File: src/rtl/mem_access_unit.sv
// mem_access_unit: load/store controller between the pipeline MEM stage and a
// word-wide data memory. Sub-word loads are extracted and extended, sub-word
// stores are done as read-modify-write. Optional macro MISALIGN_TRAP_EN turns
// misaligned halfword/word accesses and the reserved size into faults that
// complete immediately with resp_err = 1.
module mem_access_unit #(
  parameter int ADDR_W = 10
) (
  input  logic        clk,
  input  logic        rst_n,
  input  logic        req_valid,
  output logic        req_ready,
  input  logic        req_we,
  input  logic [1:0]  req_size,
  input  logic        req_unsigned,
  input  logic [31:0] req_addr,
  input  logic [31:0] req_wdata,
  output logic        resp_valid,
  input  logic        resp_ready,
  output logic [31:0] resp_rdata,
  output logic        resp_err,
  output logic [31:0] mem_address,
  output logic [31:0] mem_write_data,
  output logic        mem_write,
  output logic        mem_read,
  input  logic [31:0] mem_read_data
);

  typedef enum logic [2:0] {IDLE, RD, RMW_RD, WR, RESP} state_t;

  state_t      state_reg, state_next;
  logic [1:0]  lane_reg;
  logic [1:0]  size_reg;
  logic        unsigned_reg;
  logic [31:0] wdata_reg;
  logic [31:0] mem_address_reg;
  logic [31:0] mem_write_data_reg;
  logic [31:0] resp_rdata_reg;
  logic        resp_err_reg;

  logic        fault;
  logic [31:0] byte_shifted;
  logic [15:0] load_half;
  logic [31:0] load_ext;
  logic [31:0] byte_mask;
  logic [31:0] merged_word;

  // Address bits above the memory's reach are deliberately dropped.
  logic unused_addr_bits;
  assign unused_addr_bits = ^req_addr[31:ADDR_W+2];

`ifdef MISALIGN_TRAP_EN
  // Misaligned halfword/word or the reserved size faults at accept time.
  always_comb begin
    fault = (req_size == 2'b11) ||
            (req_size == 2'b01 && req_addr[0]) ||
            (req_size == 2'b10 && req_addr[1:0] != 2'b00);
  end
`else
  assign fault = 1'b0;
`endif

  // Lane extraction/extension for loads and lane merge for sub-word stores.
  always_comb begin
    byte_shifted = mem_read_data >> {lane_reg, 3'b000};
    load_half    = lane_reg[1] ? mem_read_data[31:16] : mem_read_data[15:0];
    case (size_reg)
      2'b00:   load_ext = {{24{~unsigned_reg & byte_shifted[7]}}, byte_shifted[7:0]};
      2'b01:   load_ext = {{16{~unsigned_reg & load_half[15]}}, load_half};
      default: load_ext = mem_read_data;
    endcase
    byte_mask = 32'h0000_00FF << {lane_reg, 3'b000};
    if (size_reg == 2'b00) begin
      merged_word = (mem_read_data & ~byte_mask) |
                    ({24'h0, wdata_reg[7:0]} << {lane_reg, 3'b000});
    end else if (lane_reg[1]) begin
      merged_word = {wdata_reg[15:0], mem_read_data[15:0]};
    end else begin
      merged_word = {mem_read_data[31:16], wdata_reg[15:0]};
    end
  end

  // State register.
  always_ff @(posedge clk) begin
    if (!rst_n) state_reg <= IDLE;
    else        state_reg <= state_next;
  end

  // Next-state selection.
  always_comb begin
    state_next = state_reg;
    case (state_reg)
      IDLE: begin
        if (req_valid) begin
          if (fault)                 state_next = RESP;
          else if (!req_we)          state_next = RD;
          else if (req_size[1] == 1'b0) state_next = RMW_RD;
          else                       state_next = WR;
        end
      end
      RD:      state_next = RESP;
      RMW_RD:  state_next = WR;
      WR:      state_next = RESP;
      RESP:    if (resp_ready) state_next = IDLE;
      default: state_next = IDLE;
    endcase
  end

  // Request latch at accept, load result capture and merged-word capture.
  always_ff @(posedge clk) begin
    if (!rst_n) begin
      lane_reg           <= 2'b00;
      size_reg           <= 2'b00;
      unsigned_reg       <= 1'b0;
      wdata_reg          <= 32'h0;
      mem_address_reg    <= 32'h0;
      mem_write_data_reg <= 32'h0;
      resp_rdata_reg     <= 32'h0;
      resp_err_reg       <= 1'b0;
    end else begin
      case (state_reg)
        IDLE: begin
          if (req_valid) begin
            lane_reg           <= req_addr[1:0];
            size_reg           <= req_size;
            unsigned_reg       <= req_unsigned;
            wdata_reg          <= req_wdata;
            mem_address_reg    <= {{(32-ADDR_W){1'b0}}, req_addr[ADDR_W+1:2]};
            mem_write_data_reg <= (req_we && req_size[1]) ? req_wdata : 32'h0;
            resp_rdata_reg     <= 32'h0;
            resp_err_reg       <= fault;
          end
        end
        RD:      resp_rdata_reg     <= load_ext;
        RMW_RD:  mem_write_data_reg <= merged_word;
        default: ;
      endcase
    end
  end

  assign req_ready      = (state_reg == IDLE);
  assign resp_valid     = (state_reg == RESP);
  assign mem_read       = (state_reg == RD) || (state_reg == RMW_RD);
  assign mem_write      = (state_reg == WR);
  assign mem_address    = mem_address_reg;
  assign mem_write_data = mem_write_data_reg;
  assign resp_rdata     = resp_rdata_reg;
  assign resp_err       = resp_err_reg;

endmodule

File: config.mk
export PLATFORM = ihp-sg13g2
export DESIGN_NAME = mem_access_unit
export DESIGN_NICKNAME = d
export VERILOG_FILES = /design/src/rtl/mem_access_unit.sv
export SDC_FILE = /design/constraint.sdc
export NUM_CORES = 1
export LEC_CHECK = 0
export ABC_CLOCK_PERIOD_IN_PS = 2100
export CAP_MARGIN = 20
export CORE_UTILIZATION = 55
export CTS_BUF_LIST = sg13g2_buf_4
export DETAILED_ROUTE_END_ITERATION = 6
export DONT_BUFFER_PORTS = 1
export PLACE_DENSITY = 0.73
export SLEW_MARGIN = 20
export SYNTH_ARGS = -nofsm -noshare
export SYNTH_HDL_FRONTEND = slang
export SYNTH_SLANG_ARGS = --single-unit
export TNS_END_PERCENT = 100
File: constraint.sdc
create_clock -name clk -period 2.1 [get_ports clk]
set_input_delay 0.21 -clock clk [delete_from_list [all_inputs] [get_ports clk]]
set_output_delay 0.21 -clock clk [all_outputs]
set_load 0.01 [all_outputs]
==> impl_metrics.ini, run 1 <==
[timing]
timing.final.crit_share_pct = 80.5
drv_fanout = 1
worst_pin_slew_ns = 0.550
rsz0062_at_grt = false
whs_ns = 0.00920
finalHoldViolCount = 0
min_period_ns = 1.69
slew_headroom_pct = 78.1
skew_ns = 0.0146
drv_slew = 0
setup_tns_ns = 0
setup_violations = 0
fmax_ghz = 0.591
setup_slack_ns = 0.409

[finish]
n_antenna_cell = 0
finalNonFillerCells = 884
synthToLayoutAreaGrowth_pct = 11.2
drive_above_1_share_pct = 3.17
nFillCells = 1064
nNetsFinal = 976

[pwr]
ir_drop_v = 0.00455
power.switching_uw = 940
switching_share_pct = 22.4
powerDensity_nw_per_um2 = 339
power_frac_seq_pct = 66.3
internal_power_mw = 3.26
p_leak_nw = 512
p_comb_share_pct = 15.9
p_clk_share_pct = 17.8
total_power_mw = 4.20

[place]
place_congestion = 0.531
port_buffers = 0
placedCellCount = 814
dp_slack_ns = 0.527
dp_hpwl_mm = 22.5

[clock_tree]
cts_tree = done
cts_buffer_depth = 2
cts_inserted_buffers = 17
clock_latency_ns = 0.31
htree_levels = 4
clock_sinks = 98
cts-root-buf = buf_4
clk_pin_slew_ns = 0.06

[critical_path]
cp_max_fo = 8
rrSetupSlack_ns = 0.41
path_class = reg2reg
r2r_cells = 7
cp-end-kind = register
worstPathArrival_ns = 1.86
crit_path_start_kind = register
required_ns = 2.27

[yosys]
synth_top_area_share_pct = 43.1
synth_area_leaders = dfrbpq_1 43%, a21oi_1 7.8%, nand3_1 5.5%
yosysMostFrequentCell = dfrbpq_1
synth-simple-area-share_pct = 20.8
avgSynthCellArea_um2 = 15.5
syn-cell-area_um2 = 11100
synth-compound-area-share_pct = 20.0
yosys.area_share.xor_xnor_pct = 0
postSynthCellCount = 716
synth_seq_cells = 98
synth_area_leader_cell = dfrbpq_1
synth_comb_area_leader = simple AND/OR/NAND/NOR gates
netlist_top_cells_count = 98 x dfrbpq_1, 96 x a21oi_1, 68 x nand3_1
yosys_warnings = 1
seq_area_frac_synth_pct = 43.1
synth_mux_area_share_pct = 5.07
synth.distinct_cells = 32
synth_ff_type = dfrbpq_1

[routing]
dr.pass1.iters = 4
vias_per_cell = 6.69
routed_wl_mm = 28.7
drc = 0
ant_nets = 0
drt_iter0_markers = 452
wl_per_cell_um = 32.5
vias = 5911

[floorplanning]
ios = 205
start_util_pct = 56.2
core_area_um2 = 19800
dieArea_um2 = 31400
die_x_um = 177
tap_cells = 0
die_h_um = 177
rows = 37

[status]
failed_checks = max-fanout violations
outcome = finished with violations

[global_routing]
grt_use_total_pct = 11.7
grt_max_degree = 36
antenna_found_initial = 0
grt_pass1_wl_mm = 41.0
grt-ovfl-total = 0
grt_pass1_vias = 5517

[worst_hold_path]
hold_depth = 2
hp-class = in2reg

[job]
cap_violations = 0
worst max-delay path, cell delays in order (launching register included):
cell           delay (ns)
dfrbpq_1             0.26
nor3_1               0.13
buf_1                0.17
buf_1                0.20
buf_1                0.23
nand3_1              0.11
dlygate4sd3_1        0.39
a21oi_1              0.07
stage by stage:
stage,util [%],instance area [um2]
4_1_cts,60.3,12000
2_1_floorplan,-,12000
3_5_place_dp,57.7,11400
5_1_grt,62.5,12400
6_report,62.5,12400
3_3_place_gp,57.7,11400
cells by family after synthesis:
family / after synthesis
compound gates: 219
buf+inv: 112
flops: 98
simple gates: 254
mux: 31
other cells: 2
per-layer routing:
metal | track usage (%) | vias up | wire length [um]
Metal2 | 29.3 | 2773 | 14100
Metal1 | - | 2867 | -
Metal5 | 0 | - | 0
Metal4 | 0.187 | 0 | 1760
Metal3 | 18.6 | 271 | 12900
cell usage in the layout (no fill, tap or decap), types with 8 or more instances in the layout:
cell type and count:
dlygate4sd3_1 38, tiehi 98, nor2_1 9, inv_1 21
nand2_1 62, tielo 23, nand3b_1 8, a22oi_1 24
a21oi_1 96, buf_4 17, o21ai_1 63, a221oi_1 36
and3_1 8, buf_1 84, dfrbpq_1 98, nand3_1 68
mux2_1 30, nor4_1 26, nand2b_1 23, nor3_1 22
cell type report:
class	count	area, um2	share of cell area, %
Sequential cell	98	4800	38.8
Inverter	8	45.4	0.366
Multi-Input combinational cell	504	5110	41.2
Tie cell	121	878	7.09
Timing Repair Buffer	122	1230	9.93
Clock buffer	17	247	1.99
Clock inverter	14	76.2	0.615
what timing repair did:
action / 4_1_cts / 5_1_grt
setup buffers: 0 / 0
hold buffers: 12 / 26
resized for setup: 0 / 0
endpoints found under the hold margin: 12 / 25
setup endpoints to repair: 0 / 0
power groups by stage:
| stage | registers, mW | logic, mW | clock network, mW |
|---|---|---|---|
| 4_1_cts | 2.79 | 0.613 | 0.773 |
| 5_1_grt | 2.79 | 0.736 | 0.842 |
| 3_3_place_gp | 2.82 | 0.569 | 0 |
| 3_5_place_dp | 2.83 | 0.592 | 0 |
| 6_report | 2.79 | 0.667 | 0.750 |
| 2_1_floorplan | 2.78 | 0.577 | 0 |
worst paths after layout:
check | start | to
setup / recovery | state_reg[2] | mem_address[5]
hold / removal | rst_n | resp_rdata[5]
setup reg to reg | state_reg[2] | mem_address[5]
hold reg to reg | wdata_reg[12] | wdata_reg[12]
Note: power is estimated with default switching activity, not from simulation.
==> run 2, diff against run 1 <==
--- a/config.mk
+++ b/config.mk
@@ -5,13 +5,13 @@
 export SDC_FILE = /design/constraint.sdc
 export NUM_CORES = 1
 export LEC_CHECK = 0
-export ABC_CLOCK_PERIOD_IN_PS = 2100
+export ABC_CLOCK_PERIOD_IN_PS = 1550
 export CAP_MARGIN = 20
 export CORE_UTILIZATION = 55
 export CTS_BUF_LIST = sg13g2_buf_4
 export DETAILED_ROUTE_END_ITERATION = 6
 export DONT_BUFFER_PORTS = 1
-export PLACE_DENSITY = 0.73
+export PLACE_DENSITY = 0.76
 export SLEW_MARGIN = 20
 export SYNTH_ARGS = -nofsm -noshare
 export SYNTH_HDL_FRONTEND = slang
==> constraint.sdc (replaced) <==
create_clock -name clk -period 1.55 [get_ports clk]
set_input_delay 0.155 -clock clk [delete_from_list [all_inputs] [get_ports clk]]
set_output_delay 0.155 -clock clk [all_outputs]
set_load 0.01 [all_outputs]
==> impl_metrics.ini, run 2 (same netlist as run 1, synthesis figures left out) <==
[floorplanning]
tap_cells = 0
dieArea_um2 = 31400
ios = 205
die_h_um = 177
start_util_pct = 56.2
die_x_um = 177
core_area_um2 = 19800
rows = 37

[place]
port_buffers = 0
dp_hpwl_mm = 22.6
dp_slack_ns = 0.152
place_congestion = 0.544

[critical_path]
setup.worst_path.start = size_reg[1]
crit_path_start_kind = register
rrSetupSlack_ns = 0.06
path_class = reg2reg
cp_max_fo = 8
required_ns = 1.70
r2r_cells = 6
cp-end-kind = register
worstPathArrival_ns = 1.64
r2r-start = size_reg[1]
worstReg2RegEnd = resp_rdata[17]

[clock_tree]
cts_setup_buffers = 0
cts_inserted_buffers = 17
htree_levels = 4
clock_latency_ns = 0.31
cts_buffer_depth = 2
cts_tree = done
clock_sinks = 98
clk_pin_slew_ns = 0.06
cts-root-buf = buf_4

[finish]
nFillCells = 981
synthToLayoutAreaGrowth_pct = 18.0
multi_input_area_um2 = 5110
layout_common_cells = 98 x tiehi, 96 x a21oi_1, 96 x dfrbpq_1, 91 x buf_1, 76 x dlygate4sd3_1
final_common_cell = tiehi
n_antenna_cell = 0
fin_util_pct = 66.4
drive_above_1_share_pct = 3.95
seqCellArea_um2 = 4800
nNetsFinal = 1028

[global_routing]
grt_pass1_wl_mm = 43.6
grt_pass1_vias = 5868
grt-ovfl-total = 0
antenna_found_initial = 0
grt_use_total_pct = 12.4
grt_max_degree = 42

[routing]
metal4_length_mm = 2.38
vias_per_cell = 6.74
dr.pass1.iters = 6
drt_iter0_markers = 491
vias = 6306
wl_metal3_mm = 13.1
routed_wl_mm = 30.4
wl_per_cell_um = 32.5
wl_metal2_mm = 14.9
drc = 0
ant_nets = 0

[pwr]
p_clk_share_pct = 17.8
power_frac_seq_pct = 64.7
p_leak_nw = 485
switching_share_pct = 22.9
p_comb_share_pct = 17.6
ir_drop_v = 0.00546
powerDensity_nw_per_um2 = 444
power.switching_mw = 1.34
total_power_mw = 5.84
internal_power_mw = 4.50

[worst_hold_path]
hp-class = in2reg
hold_depth = 2
hold_path.startpoint = req_wdata[26]
min_to = mem_write_data[26]

[timing]
setup_violations = 0
min_period_ns = 1.49
fmax_ghz = 0.671
skew_ns = 0.0109
slew_headroom_pct = 80.7
setup_slack_ns = 0.0604
worst_pin_slew_ns = 0.483
drv_slew = 0
timing.final.crit_share_pct = 96.1
finalHoldViolCount = 0
drv_fanout = 1

[status]
outcome = finished with violations
failed_checks = max-fanout violations

[job]
cap_violations = 0
run 2: cell types whose count changed in the layout (fill, tap and decap cells not counted), sizes merged:
cell         delta
buf            +14
dlygate4sd3    +38
run 2: metrics by stage:
step	TNS, ns	hold WS [ns]	cell area, um2	instances
floorplan	0	0.264	12000	835
global placement	0	0.264	11500	819
detailed placement	0	0.266	11500	819
CTS	0	0.000498	12900	914
global route	-0.0231	-0.00107	13100	936
finish	0	0.0103	13100	936
run 2: layout make-up:
cell class                 count  share of cell area [%]
clock buffer                  17                    1.88
clock inverter                14                   0.580
inverter                       8                   0.345
multi-input combinational    504                    38.9
sequential                    98                    36.6
tie                          121                    6.68
timing repair buffer         174                    15.1
run 2: critical path, cell delays in order, from the launching register on:
cell and delay (ns):
dfrbpq_1 0.28, buf_1 0.19, buf_1 0.17, buf_1 0.19, buf_1 0.21, a22oi_1 0.12, a221oi_1 0.16
run 2: worst max path at each step:
stage,slack (ns),cells after the start,end
finish,0.06,6,resp_rdata[17]
global route,-0.02,6,resp_rdata[17]
CTS,0.05,5,req_ready
detailed placement,0.15,6,resp_rdata[10]
global placement,0.23,6,resp_rdata[26]
floorplan,0.52,7,resp_rdata[16]
run 2: power by group through the flow:
stage | clock [mW] | sequential (mW) | combinational (mW)
after floorplan | 0 | 3.77 | 0.782
after global placement | 0 | 3.83 | 0.779
after detailed placement | 0 | 3.83 | 0.815
after CTS | 1.05 | 3.78 | 0.950
after global routing | 1.15 | 3.79 | 1.12
final | 1.04 | 3.78 | 1.03
run 2: per-layer routing:
metal	GRT usage (%)	up-vias	part of all wire (%)
Metal5	0	-	0.16
Metal4	0.951	11	7.8
Metal3	18.7	356	43
Metal2	31.4	2964	49
Metal1	-	2975	-
run 2: timing repair:
| action | in CTS | in global routing |
|---|---|---|
| gates resized for setup | 0 | 6 |
| hold endpoints to repair | 73 | 12 |
| endpoints found under the setup margin | 0 | 5 |
| hold buffers | 64 | 12 |
==> run 3, diff against run 2 <==
--- a/config.mk
+++ b/config.mk
@@ -5,13 +5,13 @@
 export SDC_FILE = /design/constraint.sdc
 export NUM_CORES = 1
 export LEC_CHECK = 0
-export ABC_CLOCK_PERIOD_IN_PS = 1550
+export ABC_CLOCK_PERIOD_IN_PS = 1400
 export CAP_MARGIN = 20
 export CORE_UTILIZATION = 55
 export CTS_BUF_LIST = sg13g2_buf_4
 export DETAILED_ROUTE_END_ITERATION = 6
 export DONT_BUFFER_PORTS = 1
-export PLACE_DENSITY = 0.76
+export PLACE_DENSITY = 0.73
 export SLEW_MARGIN = 20
 export SYNTH_ARGS = -nofsm -noshare
 export SYNTH_HDL_FRONTEND = slang
==> constraint.sdc (replaced) <==
create_clock -name clk -period 1.4 [get_ports clk]
set_input_delay 0.28 -clock clk [delete_from_list [all_inputs] [get_ports clk]]
set_output_delay 0.28 -clock clk [all_outputs]
set_load 0.01 [all_outputs]
==> impl_metrics.ini, run 3 (same netlist as run 1, synthesis figures left out) <==
[floorplanning]
die_x_um = 177
ios = 205
rows = 37
tap_cells = 0
dieArea_um2 = 31400
die_h_um = 177
core_area_um2 = 19800
start_util_pct = 56.2

[status]
outcome = finished with violations
failed_checks = max-fanout violations

[timing]
drv_slew = 0
fmax_ghz = 0.755
drv_fanout = 1
timing.final.crit_share_pct = 94.7
worst_pin_slew_ns = 0.324
slew_headroom_pct = 87.1
min_period_ns = 1.33
whs_ns = 0.0758
setup_violations = 0
setup_slack_ns = 0.0747
skew_ns = 0.0106
finalHoldViolCount = 0

[pwr]
internal_power_mw = 4.87
power_frac_seq_pct = 66.6
p_clk_share_pct = 18.0
powerDensity_nw_per_um2 = 526
power.switching_mw = 1.40
p_comb_share_pct = 15.4
p_leak_nw = 538
switching_share_pct = 22.4
ir_drop_v = 0.00679

[place]
dp_hpwl_mm = 22.7
place_congestion = 0.533
port_buffers = 0
dp_slack_ns = 0.0156

[routing]
vias_per_cell = 6.78
wl_metal2_mm = 13.4
wl_per_cell_um = 32.2
vias = 5828
ant_nets = 0
routed_wl_mm = 27.7
drt_iter0_markers = 420
dr.pass1.iters = 5
wl_metal3_mm = 12.7
metal4_length_mm = 1.57
drc = 0

[finish]
n_antenna_cell = 0
seqCellArea_um2 = 4810
synthToLayoutAreaGrowth_pct = 7.27
multi_input_area_um2 = 5120
drive_above_1_share_pct = 5.93
final_common_cell = tiehi
nFillCells = 1046
layout_common_cells = 98 x tiehi, 96 x a21oi_1, 95 x dfrbpq_1, 81 x buf_1, 68 x nand3_1
nNetsFinal = 952

[global_routing]
grt_pass1_vias = 5540
grt-ovfl-total = 0
grt_pass1_wl_mm = 40.7
grt_use_total_pct = 11.6
grt_max_degree = 44
antenna_found_initial = 0

[critical_path]
slowest_delay_ns = 0.24
critPathSlowestCell = dfrbpq_2
worstPathArrival_ns = 1.05
crit_top_cell = buf_1
required_ns = 1.12
cp_cell_sequence = buf_1, buf_1, nand2_2, nand2_1
cp_num_buf_inv = 2
cp-end-kind = output port
crit_family = buffers and inverters
crit_path_start_kind = register
path_class = reg2out
cp_max_fo = 8

[clock_tree]
cts_buffer_depth = 2
ctsHoldBuffers = 0
htree_levels = 4
clk_pin_slew_ns = 0.06
clock_sinks = 98
clock_latency_ns = 0.30
cts_tree = done
cts-root-buf = buf_4
cts_inserted_buffers = 17

[worst_hold_path]
hp-class = in2reg

[job]
cap_violations = 0
==> run 3: area by class of cell <==
type,instances,share of cell area [%]
Sequential cell,98,40.2
Inverter,8,0.380
Clock buffer,17,2.07
Tie cell,121,7.35
Timing Repair Buffer,98,6.43
Clock inverter,14,0.638
Multi-Input combinational cell,504,42.9
==> run 3: final timing paths <==
| path | startpoint | end | slack [ns] | depth (start not counted) |
|---|---|---|---|---|
| max reg2reg | lane_reg[1] | resp_rdata[1] | 0.08 | 5 |
| min | rst_n | state_reg[2] | 0.08 | 2 |
| min reg2reg | wdata_reg[8] | wdata_reg[8] | 0.31 | 2 |
| max | state_reg[1] | mem_read | 0.07 | 4 |
==> run 3: per-stage QoR <==
stage | TNS (ns) | area, um2 | std cells | utilization, % | power [mW]
global route | -0.00295 | 11900 | 860 | 60.3 | 6.53
detailed placement | 0 | 11500 | 822 | 58.2 | 5.15
CTS | 0 | 11900 | 857 | 60.0 | 6.28
finish | 0 | 11900 | 860 | 60.3 | 6.28
floorplan | 0 | 12000 | 835 | - | 5.04
global placement | 0 | 11500 | 822 | 58.2 | 5.11
==> run 3: power groups by stage <==
stage          Sequential, mW  Combinational [mW]  Clock, mW
2_1_floorplan            4.18               0.866          0
6_report                 4.18               0.967       1.13
3_5_place_dp             4.24               0.910          0
3_3_place_gp             4.24               0.872          0
4_1_cts                  4.18               0.926       1.17
5_1_grt                  4.19                1.06       1.28
==> run 3: timing repair <==
| item | 4_1_cts | 5_1_grt |
|---|---|---|
| gates resized for setup | 4 | 10 |
| endpoints found under the setup margin | 7 | 20 |
| pin swaps | 3 | 1 |
| gates cloned | 0 | 0 |
| setup buffers | 4 | 3 |
==> run 3: metal layers <==
metal,GRT usage (%),share of wire [%],up-vias
Metal1,-,-,2818
Metal2,28.8,48,2737
Metal3,18.4,46,271
Metal4,0.317,5.7,2
Metal5,0,0.011,-
